==> src/rtl/fetch_stage.sv <==
// fetch_stage: instruction-fetch front end.
// Owns the architectural PC, issues instruction-memory reads and buffers
// fetched {pc, instr} pairs in a DEPTH-entry FIFO that feeds decode.
// Decode back-pressure (stall_d) and execute redirects (pc_src) are absorbed here.
// Optional feature: define FETCH_PERF_EN to add the perf_fetched / perf_bubbles
// saturating event counters.

module fetch_stage #(
    parameter logic [31:0] RESET_PC = 32'h00000000,
    parameter int          DEPTH    = 2
) (
    input  logic        clk,
    input  logic        rst,
    output logic [31:0] imem_addr,
    output logic        imem_req,
    input  logic [31:0] imem_rdata,
    input  logic        imem_ready,
    input  logic        pc_src,
    input  logic [31:0] pc_target,
    input  logic        stall_d,
    output logic        valid_d,
    output logic [31:0] instr_d,
    output logic [31:0] pc_d,
    output logic [31:0] pcplus4_d
`ifdef FETCH_PERF_EN
    ,
    output logic [31:0] perf_fetched,
    output logic [31:0] perf_bubbles
`endif
);

    localparam int PW = (DEPTH > 1) ? $clog2(DEPTH) : 1;
    localparam int CW = $clog2(DEPTH + 1);
    localparam logic [CW-1:0] DEPTH_C = CW'(DEPTH);
    localparam logic [31:0]   NOP     = 32'h00000013;

    logic [31:0]   fetchPc_q, fetchPc_d;
    logic [PW-1:0] wrPtr_q, wrPtr_d;
    logic [PW-1:0] rdPtr_q, rdPtr_d;
    logic [CW-1:0] count_q, count_d;

    logic [31:0]   pcMem    [DEPTH];
    logic [31:0]   instrMem [DEPTH];

    logic          pop;
    logic          push;

    // Handshake terms: decode takes the head unless stalled; a fetch is
    // issued whenever there is (or will be) room and no redirect is pending.
    always_comb begin
        valid_d   = (count_q != '0);
        pop       = valid_d & ~stall_d;
        imem_addr = fetchPc_q;
        imem_req  = rst & ~pc_src & ((count_q < DEPTH_C) | pop);
        push      = imem_req & imem_ready;
    end

    // Head-of-FIFO presentation to decode; a NOP with zero PCs when empty.
    always_comb begin
        instr_d   = NOP;
        pc_d      = '0;
        pcplus4_d = '0;
        if (valid_d) begin
            instr_d   = instrMem[rdPtr_q];
            pc_d      = pcMem[rdPtr_q];
            pcplus4_d = pcMem[rdPtr_q] + 32'd4;
        end
    end

    // Next-state for PC, pointers and occupancy; a redirect flushes the
    // FIFO and overrides any push or pop in the same cycle.
    always_comb begin
        fetchPc_d = fetchPc_q;
        wrPtr_d   = wrPtr_q;
        rdPtr_d   = rdPtr_q;
        count_d   = count_q;
        if (pc_src) begin
            fetchPc_d = {pc_target[31:2], 2'b00};
            wrPtr_d   = '0;
            rdPtr_d   = '0;
            count_d   = '0;
        end else begin
            if (push) begin
                fetchPc_d = fetchPc_q + 32'd4;
                wrPtr_d   = wrPtr_q + PW'(1);
            end
            if (pop) begin
                rdPtr_d = rdPtr_q + PW'(1);
            end
            if (push && !pop) begin
                count_d = count_q + CW'(1);
            end else if (!push && pop) begin
                count_d = count_q - CW'(1);
            end
        end
    end

    // Control state registers with synchronous active-low reset.
    always_ff @(posedge clk) begin
        if (!rst) begin
            fetchPc_q <= RESET_PC;
            wrPtr_q   <= '0;
            rdPtr_q   <= '0;
            count_q   <= '0;
        end else begin
            fetchPc_q <= fetchPc_d;
            wrPtr_q   <= wrPtr_d;
            rdPtr_q   <= rdPtr_d;
            count_q   <= count_d;
        end
    end

    // FIFO storage write; contents need no reset since count gates visibility.
    always_ff @(posedge clk) begin
        if (push) begin
            pcMem[wrPtr_q]    <= fetchPc_q;
            instrMem[wrPtr_q] <= imem_rdata;
        end
    end

`ifdef FETCH_PERF_EN
    logic [31:0] perfFetched_q;
    logic [31:0] perfBubbles_q;

    // Saturating event counters: accepted pops and empty-output cycles.
    always_ff @(posedge clk) begin
        if (!rst) begin
            perfFetched_q <= '0;
            perfBubbles_q <= '0;
        end else begin
            if (pop && !pc_src && (perfFetched_q != 32'hFFFFFFFF)) begin
                perfFetched_q <= perfFetched_q + 32'd1;
            end
            if (!valid_d && (perfBubbles_q != 32'hFFFFFFFF)) begin
                perfBubbles_q <= perfBubbles_q + 32'd1;
            end
        end
    end

    assign perf_fetched = perfFetched_q;
    assign perf_bubbles = perfBubbles_q;
`endif

endmodule

==> config.mk <==
export PLATFORM = ihp-sg13g2
export DESIGN_NAME = fetch_stage
export DESIGN_NICKNAME = d
export VERILOG_FILES = /design/src/rtl/fetch_stage.sv
export SDC_FILE = /design/constraint.sdc
export NUM_CORES = 1
export LEC_CHECK = 0
export BUFFER_PORTS_ARGS = -buffer_cell sg13g2_buf_4
export CORE_MARGIN = 25
export CORE_UTILIZATION = 45
export DETAILED_ROUTE_END_ITERATION = 10
export GPL_TIMING_DRIVEN = 0
export PLACE_DENSITY_LB_ADDON = 0.2
export SYNTH_ARGS = -nofsm -noshare
export SYNTH_HDL_FRONTEND = slang
export SYNTH_SLANG_ARGS = --single-unit
==> constraint.sdc <==
create_clock -name clk -period 4.2 [get_ports clk]
set_input_delay 0.63 -clock clk [delete_from_list [all_inputs] [get_ports clk]]
set_output_delay 0.63 -clock clk [all_outputs]
set_load 0.02 [all_outputs]
== Yosys cells after proc, flatten, opt, wreduce, memory -nomap -nowiden ==
Memories as Yosys holds them, arrays and structs flattened. A register that Yosys moved wholly into a read port is not among the register bits.
Index checks and enable logic that the tools add are counted.
Cells by class
  add/subtract/negate cells: 6
  $lt $le $gt $ge: 1
  muxes and demuxes: 13
  bitwise gates (word level): 8
  reduce and logical (&&, ||, !) cells: 8
Operators with widths (number)
  32-bit 2-to-1 mux: 5
  32-bit by 3-bit adder with 32-bit output (second input constant): 2
  1-bit 2-to-1 mux: 6
  2-bit nonzero test: 3
  1-bit bitwise AND: 4
  2-bit 2-to-1 mux: 2
  1-bit NOT: 3
  1-bit adder (second input constant): 2
  2-bit by 1-bit adder with 2-bit output (second input constant): 1
  1-bit logical AND: 2
  1-bit zero test: 2
  2-bit less-than comparator (second input constant): 1
  2-bit OR reduction: 1
  2-bit by 1-bit subtractor with 2-bit output (second input constant): 1
  1-bit OR: 1
Word-level totals
  bits in registers: 36
  RAM bits: 128
  input port bits: 69
  word-level logic and storage cells: 43
  memories: 2
Memories
  instrMem: depth 2, bits a word 32, read ports 1, clocked after memory_dff 1, write ports 1, line 43  | logic [31:0] instrMem [DEPTH];
  pcMem: depth 2, bits a word 32, read ports 1, clocked after memory_dff 1, write ports 1, line 42  | logic [31:0] pcMem [DEPTH];

== Longest topological paths before layout ==
Gate-level depths: netlist (run 1).
  depth in word-level cells: 9
  mapped depth: 9

== Worst setup path before layout (run 1) ==
No wires, ideal clock.
  path type: flip-flop to output port
  start point: reg (tool-made name)
  end point: out pcplus4_d[27]
  arrival time: 1270 ps
  required time: 3570 ps
  setup slack: 2300 ps
  cell stages (with the launch flop): 9
  cells stage by stage: dfrbpq_1 buf_16 buf_8 nand4_1 o21ai_1 nand4_1 nor2_2 and4_1 mux2_1
RTL lines
  to (decl): line 24  | output logic [31:0] pcplus4_d

==> summary by stage, run 1 <==
Global routing
The first-pass GRT wire length is 59600 µm. The number of global-route vias before repair came to 7767. The largest net degree at the start of global routing is 17.

The total overflow reported by the global router is 0. The global-route usage over all layers is 9.28%. The initial antenna violation count is 0.

Clocking
In this run, CTS created clock tree buffers numbering 49. In this run the number of H-tree levels came out at 5. Clock latency on the worst-skew pair, taken at its later pin, is 380 ps. The post-cts resize count is 0. CTS placed an instance of sg13g2_buf_8 at the clock tree root. The maximum root-to-sink buffer count is 3. Hold repair after CTS inserted 0 buffers. Once the clock tree was built, the setup fixing pass inserted 0 buffers.

TritonCTS built the clock tree. The clock sink count is 159. After clock tree synthesis, the clock-pin slew on the worst setup and hold paths is 30 ps.

Finish
Summing all flip-flop and latch instances after layout gives 7790 µm². After routing the design area is 21800 µm². Of the cells placed in the final design, the portion with a size suffix greater than 1 is 20.8%. The layout net count is 1419.

The end-of-flow core utilization is 62.6%. The multi-input gate area in the final layout is 7300 µm². The number of inserted diodes is 0. The number of fillers in the final layout is 1781. The area growth from synthesis to layout is 36.0%.

Route
Summing over every cut layer, the via total after detailed routing is 7714. For this block, wires on Metal2 add up to 20600 µm. The detailed router's first-iteration violation count is 438. The Metal4 routed wirelength is 1570 µm. The number of optimization iterations in the first detailed-route pass is 5. The count of unresolved DRC violations after routing is 0. Summed over all nets, wire length on Metal3 after detailed routing comes to 18100 µm.

The detail route stage leaves a number of antenna-violating nets equal to 0. Using the TritonRoute via totals, the vias-per-cell ratio works out to 5.72. The post-detailed-route wirelength per cell is 29.9 µm. After detailed routing, the total wire length is 40300 µm.

Worst setup path
The slowest stage of the critical path belongs to the cell sg13g2_dfrbpq_1. The setup path with the least slack is of type reg -> out. The reg-to-reg critical path startpoint is count_q[1]. Of all nets on the critical path, the largest fanout is 8.

The worst setup path is launched from a flip-flop. For flop-to-flop paths, the worst setup slack is 2240 ps. The endpoint identified for the worst register-to-register timing path is pcMem[0][28].

The cell count of the worst reg-to-reg path is 11. STA puts the critical path data required time at 3570 ps. The biggest cell delay along the critical path is 260 ps. Walking the worst path, the cells encountered are buf_16 > buf_1 > buf_8 > buf_1 > buf_2 > buf_1 > buf_2 > buf_2 > buf_1 > buf_1 > buf_1 > nand2_1 > a21oi_1 > buf_4. Data on the critical path arrives at its endpoint at 2770 ps.

Counting stages on the worst path, the most repeated cell is sg13g2_buf_1. The sort of element at the end of the critical path is an output pin.

Synth
The primary flip-flop cell chosen by synthesis mapping is sg13g2_dfrbpq_1. The mean post-synth cell area is 17.8 µm². The biggest area contributor in the post-synthesis netlist is sg13g2_dfrbpq_1. For this run, the number of Yosys warnings is 1. In this run the cell area of the synthesized design comes to 16000 µm².

In this run, synthesis produced a sequential element count of 159. After Yosys synthesis, and, or, nand and nor cells account for 18.9% of the synthesized area. Yosys attributes the largest share of cell area to sg13g2_dfrbpq_1 49%, sg13g2_mux2_1 16%, sg13g2_a21oi_1 4.1%. Of the total synthesized cell area, the portion taken by XOR and XNOR cells is 2.54%. Sequential cells were found to cover 48.7% of the synthesized design area.

Sorting the synthesized cells by how often they occur yields 159 x sg13g2_dfrbpq_1, 142 x sg13g2_mux2_1, 78 x sg13g2_nand2_1, 73 x sg13g2_a21oi_1, 69 x sg13g2_nor2_1. The fraction of the mapped netlist area in compound gates is 7.82%. After synthesis, the largest family of logic cells by area is simple AND/OR/NAND/NOR gates. The mux contribution to synthesized area is 16.4%.

The gate count after technology mapping is 900. The top cell type by area accounts for 48.7% of the synthesized area. The most common cell in the synthesized netlist is sg13g2_dfrbpq_1. The netlist uses 34 different library cells.

STA
Setup repair after global routing left no endpoint under its margin. The number of max-slew violations in the final report was 0. The final number of setup-violating endpoints is 0. The worst clock skew is 15.6 ps. Derived from the worst setup path, the maximum achievable clock frequency is 0.294 GHz. The number of max-fanout violations in the final report is 1.

After layout, the worst path uses 80.9% of the clock period. The final hold slack is 314 ps. The tightest slew margin relative to the limit is 83.3%. For the pin with the worst max-slew slack, the measured transition is 419 ps. The summed negative setup slack over all endpoints is 0 ps.

For the finished layout, the period the worst path requires is 3400 ps. The hold violation count in the final report is 0.

Place
The detailed placement HPWL is 32800 µm. The standard cell area after detailed placement is 20300 µm². The congestion estimate from routability-driven global placement came to 0.549. The count of buffers inserted at the top-level ports is 187.

Die
The die covers 56900 µm². In this run the count of I/O pins placed on the die edge is 199. The tap cell instance count is 0. Once the floorplan was initialized, standard cells occupied 46.0% of the core. In this run the vertical extent of the chip is 239 µm.

The x dimension of the die is 239 µm. In this run the core area contains 49 standard-cell rows. The region available for standard cell placement spans 34800 µm².

Power and ir drop
Power spread over the standard cell area amounts to 209 nW/µm². The worst IR drop on VDD is 4.59 mV. The standby leakage power is 974 nW.

Hold path
The worst min-delay path endpoint is pcMem[0][31]. Counting instances, the worst hold path has a depth of 1. The hold path startpoint is pcMem[0][31]. The worst min-delay path class is reg -> reg.

Outcome
The checks that failed: fanout limit. The run finished, with violations left.

Job
The reported max-cap violation count is 0.
per-layer routing:
metal / vias up / global-route usage (%) / part of all wire [%]
Metal3: 208 / 14.8 / 45
Metal5: - / 0 / 0
Metal2: 3523 / 22.9 / 51
Metal4: 0 / 0.271 / 3.9
Metal1: 3983 / - / -
placed cells by master (no fill, tap or decap), types with 21 or more instances in the layout:
cell,Yosys,layout
sg13g2_tiehi,1,159
sg13g2_nor3_1,21,21
sg13g2_nor2_1,69,69
sg13g2_and2_1,29,29
sg13g2_buf_2,27,27
sg13g2_buf_8,7,40
sg13g2_nand2_1,78,78
sg13g2_buf_4,2,189
sg13g2_nand2b_1,44,44
sg13g2_o21ai_1,31,31
sg13g2_nand3_1,30,30
sg13g2_a21oi_1,73,73
sg13g2_dfrbpq_1,159,159
sg13g2_buf_1,49,98
sg13g2_mux2_1,142,142
power breakdown:
group	switching, W	total (W)	internal, W
clock network	0.000514	0.00164	0.00113
registers	0.0000960	0.00243	0.00233
logic	0.000218	0.000472	0.000254
total	0.000828	0.00455	0.00372
worst max-delay path, delay by kind of cell, from the launching register on:
kind | cells | cell delay (ps)
DFF | 1 | 260
and+or+nand+nor | 1 | 90
AOI/OAI and AO/OA | 1 | 90
buffers and inverters | 12 | 1950
per-stage QoR:
| step | setup slack (ps) | instances | total power [W] |
|---|---|---|---|
| final | 804 | 1349 | 0.00455 |
| after global routing | 574 | 1349 | 0.00469 |
| after CTS | 792 | 1349 | 0.00456 |
| after detailed placement | 1190 | 1299 | 0.00291 |
| after global placement | 1850 | 1250 | 0.00289 |
| after floorplan | 2300 | 1063 | 0.00272 |
registers in the layout, indices dropped and copies added, names as in the netlist, named ones only:
register	flops
imem_addr	30
count_q	2
wrPtr_q	1
instrMem	64
rdPtr_q	1
pcMem	60
kinds of logic after synthesis:
| group | Yosys count |
|---|---|
| DFF | 159 |
| xor gates and xnor gates | 28 |
| buffers and inverters | 96 |
| and+or+nand+nor | 344 |
| other | 2 |
| AOI/OAI and AO/OA | 127 |
| muxes | 144 |
final cells by class:
class / count / share of cell area, %
flip-flops and latches: 159 / 35.8
multi-input cells: 643 / 33.6
repair buffers: 236 / 14.1
clock buffers: 49 / 6.91
tie cells: 165 / 5.50
plain buffers: 86 / 3.86
inverters: 10 / 0.250
clock inverters: 1 / 0.0250
how the worst max path moves through the flow:
stage	start	endpoint	slack (ps)
4_1_cts	flip-flop	pc_d[3]	790
5_1_grt	flip-flop	pc_d[4]	570
3_3_place_gp	flip-flop	pcplus4_d[3]	1850
3_5_place_dp	flip-flop	pc_d[3]	1190
2_1_floorplan	flip-flop	pcplus4_d[27]	2300
6_report	flip-flop	pc_d[13]	800
No activity file was read; power rests on OpenSTA's default activity.
==> inputs of run 2 (changes only) <==
==> constraint.sdc (replaced) <==
create_clock -name clk -period 3 [get_ports clk]
set_input_delay 0.45 -clock clk [delete_from_list [all_inputs] [get_ports clk]]
set_output_delay 0.45 -clock clk [all_outputs]
set_load 0.02 [all_outputs]
==> summary by stage, run 2 (synthesis gave the netlist of run 1 again) <==
Power and ir drop
The part of the total power dissipated in sequential elements was 53.5% (about the same). The switching power as a share of total power came to 18.2% (about the same). The clock network fraction of total power is 36.2% (about the same). The standby leakage power is 974 nW (about the same). The internal power consumption came to 0.00521 W (+40%). The worst IR drop on VDD is 6.32 mV (+38%). The combinational share of power is 10.4% (about the same). The net switching power of the design is 0.00116 W (+40%). The power per cell area is 292 nW/µm² (+40%).

Outcome
The flow ran to the end, but the final reports show violations. The checks that failed: fanout limit.

Worst setup path
The worst setup path is launched from a flip-flop. The worst endpoint required time is 2550 ps (-1020 ps). The most numerous cell type found on the critical path is sg13g2_buf_2. The cell count of the worst reg-to-reg path is 11 (unchanged). The critical path data arrival time is 2350 ps (-420 ps).

The largest fanout on the critical path is 8 (unchanged). The biggest cell delay along the critical path is 260 ps (about the same). The sort of element at the end of the critical path is an output pin.

The type of the setup path with the least slack is reg -> out. The register-to-register path setup slack is 1050 ps (-1190 ps). The critical path goes through buf_16 > buf_2 > buf_8 > buf_2 > buf_2 > buf_2 > buf_2 > buf_2 > buf_2 > buf_1 > buf_2 > nand2_1 > a21oi_1 > buf_4.

The slowest stage cell on the critical path is sg13g2_dfrbpq_1.

Finish
Leaving out fill and tap cells, the most frequent cell in the layout is sg13g2_buf_4. The number of flip-flops in the largest register was 64 (unchanged). The number of fillers in the final layout is 1781 (unchanged). The layout net count is 1419 (unchanged). The relative area change from synthesis to final layout is 36.1% (about the same). The number of inserted diodes is 0 (unchanged).

The ratio of cells with drive above 1 in the final layout is 21.5% (+0.74 points). The end-of-flow core utilization is 62.7% (about the same). Leaving out fill and tap cells, the most frequent cells in the layout are 189 x sg13g2_buf_4, 159 x sg13g2_dfrbpq_1, 159 x sg13g2_tiehi, 142 x sg13g2_mux2_1, 88 x sg13g2_buf_1. The final instance area is 21800 µm² (about the same). The top register by number of flip-flops is instrMem.

Global routing
The global-route usage over all layers is 9.29% (about the same). The initial antenna violation count is 0 (unchanged). The largest net degree at the start of global routing was 17 (unchanged). The first-pass GRT wire length was 59700 µm (about the same). The number of global-route vias before repair was 7766 (-0.013%). The total overflow reported by the global router is 0 (unchanged).

Clocking
The post-cts resize count is 5 (+5). The H-tree depth reported by CTS is 5 (unchanged). The clock transition at the register clock pins on the worst setup and hold paths after CTS is 30 ps (about the same). The number of buffers added to fix hold violations after cts is 0 (unchanged). TritonCTS built the clock tree.

The number of clock buffers inserted by TritonCTS came to 49 (unchanged). The maximum root-to-sink buffer count came to 3 (unchanged). The clock sink count came to 159 (unchanged). The post-CTS setup buffer count is 0 (unchanged). The latest clock arrival within the worst-skew pair was 380 ps (about the same). Clock tree synthesis selected as its root buffer the cell sg13g2_buf_8.

STA
Setup repair after global routing left no endpoint under its margin. The summed negative setup slack over all endpoints is 0 ps (unchanged). The pin slew with the least headroom to its limit was 430 ps (+10.7 ps). The final period utilization is 93.2%. The number of max-slew violations in the final report came to 0 (unchanged). Counting I/O delays and the setup requirement, the final critical path takes 2800 ps. The final hold slack is 258 ps (-56.3 ps). The worst clock skew came to 16.2 ps (+0.588 ps).

The hold violation count in the final report was 0 (unchanged). The final worst setup slack is 204 ps (-600 ps). The number of max-fanout violations in the final report is 1 (unchanged). The final number of setup-violating endpoints is 0 (unchanged). The tightest slew margin relative to the limit is 82.9% (-0.43 points). The achievable clock frequency is 0.358 GHz.

Route
The via density per instance came to 5.68 (-0.58%). The post-detailed-routing wire length came to 40300 µm (about the same). The detailed router's first-iteration violation count was 458 (+4.6%). The routed via count is 7669 (-0.58%). The count of unresolved DRC violations after routing is 0 (unchanged). The post-detailed-route wirelength per cell is 29.9 µm (about the same).

The number of nets with antenna violations after routing is 0 (unchanged). The number of optimization iterations in the first detailed-route pass is 5 (unchanged).

Die
The x dimension of the die is 239 µm (unchanged). The die footprint is 56900 µm² (unchanged). The area of the core is 34800 µm² (unchanged). The top-level I/O count is 199 (unchanged). The floorplan row count is 49 (unchanged). The initial core utilization is 46.0% (unchanged). The floorplan die height was 239 µm (unchanged). The tap cell instance count came to 0 (unchanged).

Place
The standard cell area after detailed placement was 20300 µm² (unchanged). The post-placement worst setup slack was 167 ps (-1020 ps). The count of buffers inserted at the top-level ports is 187 (unchanged). The placer's final routability congestion estimate came to 0.549 (unchanged). The detailed placement HPWL is 32800 µm (unchanged).

Job
The reported max-cap violation count was 0 (unchanged).

Hold path
In this run the worst hold path is classified as in -> reg. The depth of the worst hold-timing path is 3 (+2).
## run 2: cell types whose count changed in the layout (fill, tap and decap cells not counted)
cell	before	now
sg13g2_buf_1	98	88
sg13g2_buf_2	27	37
## run 2: power by group through the flow
stage                     Sequential [W]  Combinational (W)  Clock, W
after floorplan                  0.00339           0.000412         0
after global placement           0.00341           0.000635         0
after detailed placement         0.00343           0.000654         0
after CTS                        0.00340           0.000662   0.00232
after global routing             0.00343           0.000725   0.00242
final                            0.00340           0.000661   0.00230
## run 2: cell type report
| cell class | instances | area, µm² | share of cell area, % |
|---|---|---|---|
| inverters | 10 | 54.4 | 0.250 |
| clock inverters | 1 | 5.44 | 0.0250 |
| repair buffers | 236 | 3090 | 14.2 |
| clock buffers | 49 | 1500 | 6.91 |
| plain buffers | 86 | 840 | 3.86 |
| tie cells | 165 | 1200 | 5.50 |
| multi-input cells | 643 | 7300 | 33.5 |
| flip-flops and latches | 159 | 7790 | 35.8 |
## run 2: worst paths after layout
check | start | to
max | flip-flop | pc_d[13]
min | pc_target[15] | imem_addr[15]
max reg2reg | count_q[1] | pcMem[0][28]
min reg2reg | pcMem[0][31] | pcMem[0][31]
## run 2: critical path, delay by kind of cell (launching register included)
family          cells  cell delay [ps]
buf+inv            12             1560
flops               1              260
compound gates      1               90
simple gates        1               70
## run 2: metrics by stage
stage | std cells | total power [W]
2_1_floorplan | 1063 | 0.00380
3_3_place_gp | 1250 | 0.00405
3_5_place_dp | 1299 | 0.00408
4_1_cts | 1349 | 0.00638
5_1_grt | 1349 | 0.00657
6_report | 1349 | 0.00637
## run 2: metal layers
metal   routed length (µm)  track usage, %  vias up
Metal5                   6               0        -
Metal4                1350           0.271        2
Metal3               18100            14.8      202
Metal2               20900            22.9     3491
Metal1                   -               -     3974
==> inputs of run 3 (changes only) <==
--- a/config.mk
+++ b/config.mk
@@ -6,7 +6,6 @@
 export NUM_CORES = 1
 export LEC_CHECK = 0
 export BUFFER_PORTS_ARGS = -buffer_cell sg13g2_buf_4
-export CORE_MARGIN = 25
 export CORE_UTILIZATION = 45
 export DETAILED_ROUTE_END_ITERATION = 10
 export GPL_TIMING_DRIVEN = 0
==> summary by stage, run 3 (synthesis gave the netlist of run 1 again) <==
STA
The final period utilization is 93.2% (about the same). The final worst setup slack was 205 ps (+0.994 ps). The number of max-slew violations in the final report is 0 (unchanged).

The achievable clock frequency is 0.358 GHz (about the same). The final number of setup-violating endpoints came to 0 (unchanged). The hold violation count in the final report is 0 (unchanged). The worst clock skew is 7.77 ps (-8.42 ps).

The clock period minus worst slack came to 2800 ps (-0.994 ps). The tightest slew margin relative to the limit is 83.4% (+0.51 points). The pin slew with the least headroom to its limit came to 417 ps (-12.7 ps). The number of max-fanout violations in the final report is 1 (unchanged). The summed negative setup slack over all endpoints was 0 ps (unchanged).

Setup repair after global routing left no endpoint under its margin.

Clocking
The clock sink count is 159 (unchanged). The H-tree depth reported by CTS is 5 (unchanged). The maximum root-to-sink buffer count is 3 (unchanged). The library cell used as clock root buffer is sg13g2_buf_8. The post-CTS setup buffer count was 0 (unchanged). The latest clock arrival within the worst-skew pair came to 370 ps (about the same). The number of clock buffers inserted by TritonCTS is 49 (unchanged). The clock transition at the register clock pins on the worst setup and hold paths after CTS is 30 ps (about the same).

The number of buffers added to fix hold violations after cts is 0 (unchanged). The CTS tree is built.

Die
The tap cell instance count came to 0 (unchanged). The die footprint is 50000 µm² (-12%). The initial core utilization came to 45.9% (-0.12 points). The area of the core was 34900 µm² (+0.26%).

The top-level I/O count is 199 (unchanged). The x dimension of the die is 224 µm (-6.3%). The floorplan die height is 224 µm (-6.3%).

The floorplan row count is 49 (unchanged).

Worst setup path
The most numerous cell type found on the critical path is sg13g2_buf_2. The count of buffer and inverter cells on the critical path is 12 (unchanged). The critical path goes through buf_16 > buf_2 > buf_8 > buf_2 > buf_2 > buf_2 > buf_2 > buf_2 > buf_4 > buf_1 > buf_4 > nand2_1 > a21oi_1 > buf_4. The largest fanout on the critical path was 8 (unchanged).

The slowest stage cell on the critical path is sg13g2_dfrbpq_1. The top cell family by delay on the critical path is buffers and inverters. The worst endpoint required time is 2550 ps (about the same). The biggest cell delay along the critical path is 250 ps (about the same). The type of element launching the critical path is a flip-flop.

The critical path data arrival time came to 2350 ps (about the same). The sort of element at the end of the critical path is an output pin. The setup path with the least slack is of type reg -> out.

Route
The routed length on Metal2 is 20300 µm (-2.9%). The post-detailed-routing wire length is 39300 µm (-2.6%). The count of unresolved DRC violations after routing is 0 (unchanged). The number of optimization iterations in the first detailed-route pass is 4 (-1). The number of nets with antenna violations after routing was 0 (unchanged). The uppermost layer routed is Metal5. The routed via count is 7721 (+0.68%). The Metal4 routed wirelength was 2010 µm (+49%). The Metal3 wirelength from detailed routing came to 16900 µm (-6.4%).

The detailed router's first-iteration violation count is 456 (-0.44%). The via density per instance is 5.72 (+0.68%). The post-detailed-route wirelength per cell is 29.1 µm (-2.6%).

Place
The standard cell area after detailed placement is 20300 µm² (unchanged). The detailed placement HPWL was 31600 µm (-3.6%). The placer's final routability congestion estimate is 0.534 (-2.7%).

The post-placement worst setup slack is 68.0 ps (-98.8 ps). The count of buffers inserted at the top-level ports came to 187 (unchanged).

Finish
The relative area change from synthesis to final layout is 36.2% (about the same). The ratio of cells with drive above 1 in the final layout was 21.3% (-0.15 points). The number of flip-flops in the largest register came to 64 (unchanged).

The most common cell after layout, fill and taps aside is sg13g2_buf_4. The number of fillers in the final layout is 1802 (+1.2%). The number of inserted diodes is 0 (unchanged). The final instance area is 21800 µm² (about the same). The layout net count is 1419 (unchanged).

In the layout the commonest cells are 191 x sg13g2_buf_4, 159 x sg13g2_dfrbpq_1, 159 x sg13g2_tiehi, 142 x sg13g2_mux2_1, 90 x sg13g2_buf_1. instrMem holds more flip-flops than any other register.

Job
The reported max-cap violation count is 0 (unchanged).

Power and ir drop
The worst IR drop on VDD is 5.11 mV (-19%). The standby leakage power came to 977 nW (+0.34%). The clock network fraction of total power is 36.1% (about the same). The switching power as a share of total power is 18.1% (-0.076 points). The overall power of the completed layout was 0.00636 W (-0.11%). The net switching power of the design is 0.00115 W (-0.53%). The part of the total power dissipated in sequential elements was 53.5% (about the same).

The power per cell area came to 292 nW/µm² (-0.14%). The internal power consumption is 0.00521 W (about the same). The combinational share of power was 10.4% (about the same).

Global routing
The largest net degree at the start of global routing is 17 (unchanged). The total overflow reported by the global router is 0 (unchanged). The initial antenna violation count came to 0 (unchanged). The first-pass GRT wire length is 58700 µm (-1.7%).

The number of global-route vias before repair was 7864 (+1.3%). The global-route usage over all layers is 10.4% (+1.1 points).

Hold path
The worst min-delay path class is in -> reg.

Outcome
The flow ran to the end, but the final reports show violations. The checks that failed: fanout limit.
[run 3: cell count changes in the layout (fill, tap and decap cells not counted)]
cell,delta
sg13g2_buf_4,+2
sg13g2_buf_1,+2
sg13g2_buf_2,-4
[run 3: worst reg2reg max path, stage delays in order (launching register included)]
cell	delay [ps]
sg13g2_dfrbpq_1	170
sg13g2_buf_2	100
sg13g2_nand2_1	130
sg13g2_and3_1	120
sg13g2_buf_4	80
sg13g2_buf_1	180
sg13g2_nand2_1	100
sg13g2_buf_2	130
sg13g2_buf_1	290
sg13g2_buf_2	190
sg13g2_buf_1	270
sg13g2_mux2_1	220
[run 3: stage by stage]
step                hold WS (ps)  utilization [%]  cells
global route                 239             62.5   1349
finish                       258             62.5   1349
CTS                          244             62.5   1349
floorplan                    272                -   1063
global placement             294             57.1   1250
detailed placement           295             58.1   1299
[run 3: power groups by stage]
stage	clock network (W)	registers, W	logic [W]
floorplan	0	0.00339	0.000412
global placement	0	0.00341	0.000633
detailed placement	0	0.00342	0.000653
CTS	0.00231	0.00340	0.000661
global route	0.00241	0.00343	0.000724
finish	0.00230	0.00340	0.000661
[run 3: final cells by class]
class	count	area, µm²	area share [%]
buffer	86	840	3.86
inverter	10	54.4	0.250
sequential	159	7790	35.8
tie	165	1200	5.50
clock buffer	49	1500	6.90
timing repair buffer	236	3100	14.2
clock inverter	1	5.44	0.0250
multi-input combinational	643	7300	33.5
[run 3: repair_timing]
item / CTS / global route
pin swaps: 0 / 0
endpoints found under the setup margin: 33 / 24
resized for setup: 5 / 5
[run 3: final timing paths]
check                                    from            end  slack, ps  depth (start not counted)
worst max-delay path                flip-flop    instr_d[28]        200                         14
worst min register to register   pcMem[0][20]   pcMem[0][20]        310                          2
worst min-delay path            pc_target[15]  imem_addr[15]        260                          3
worst max register to register     count_q[1]   pcMem[1][29]        890                         11
[run 3: routing by layer]
metal / up-vias / track usage [%]
Metal2: 3495 / 26.2
Metal4: 4 / 0.313
Metal1: 3984 / -
Metal5: - / 0
Metal3: 238 / 16.0
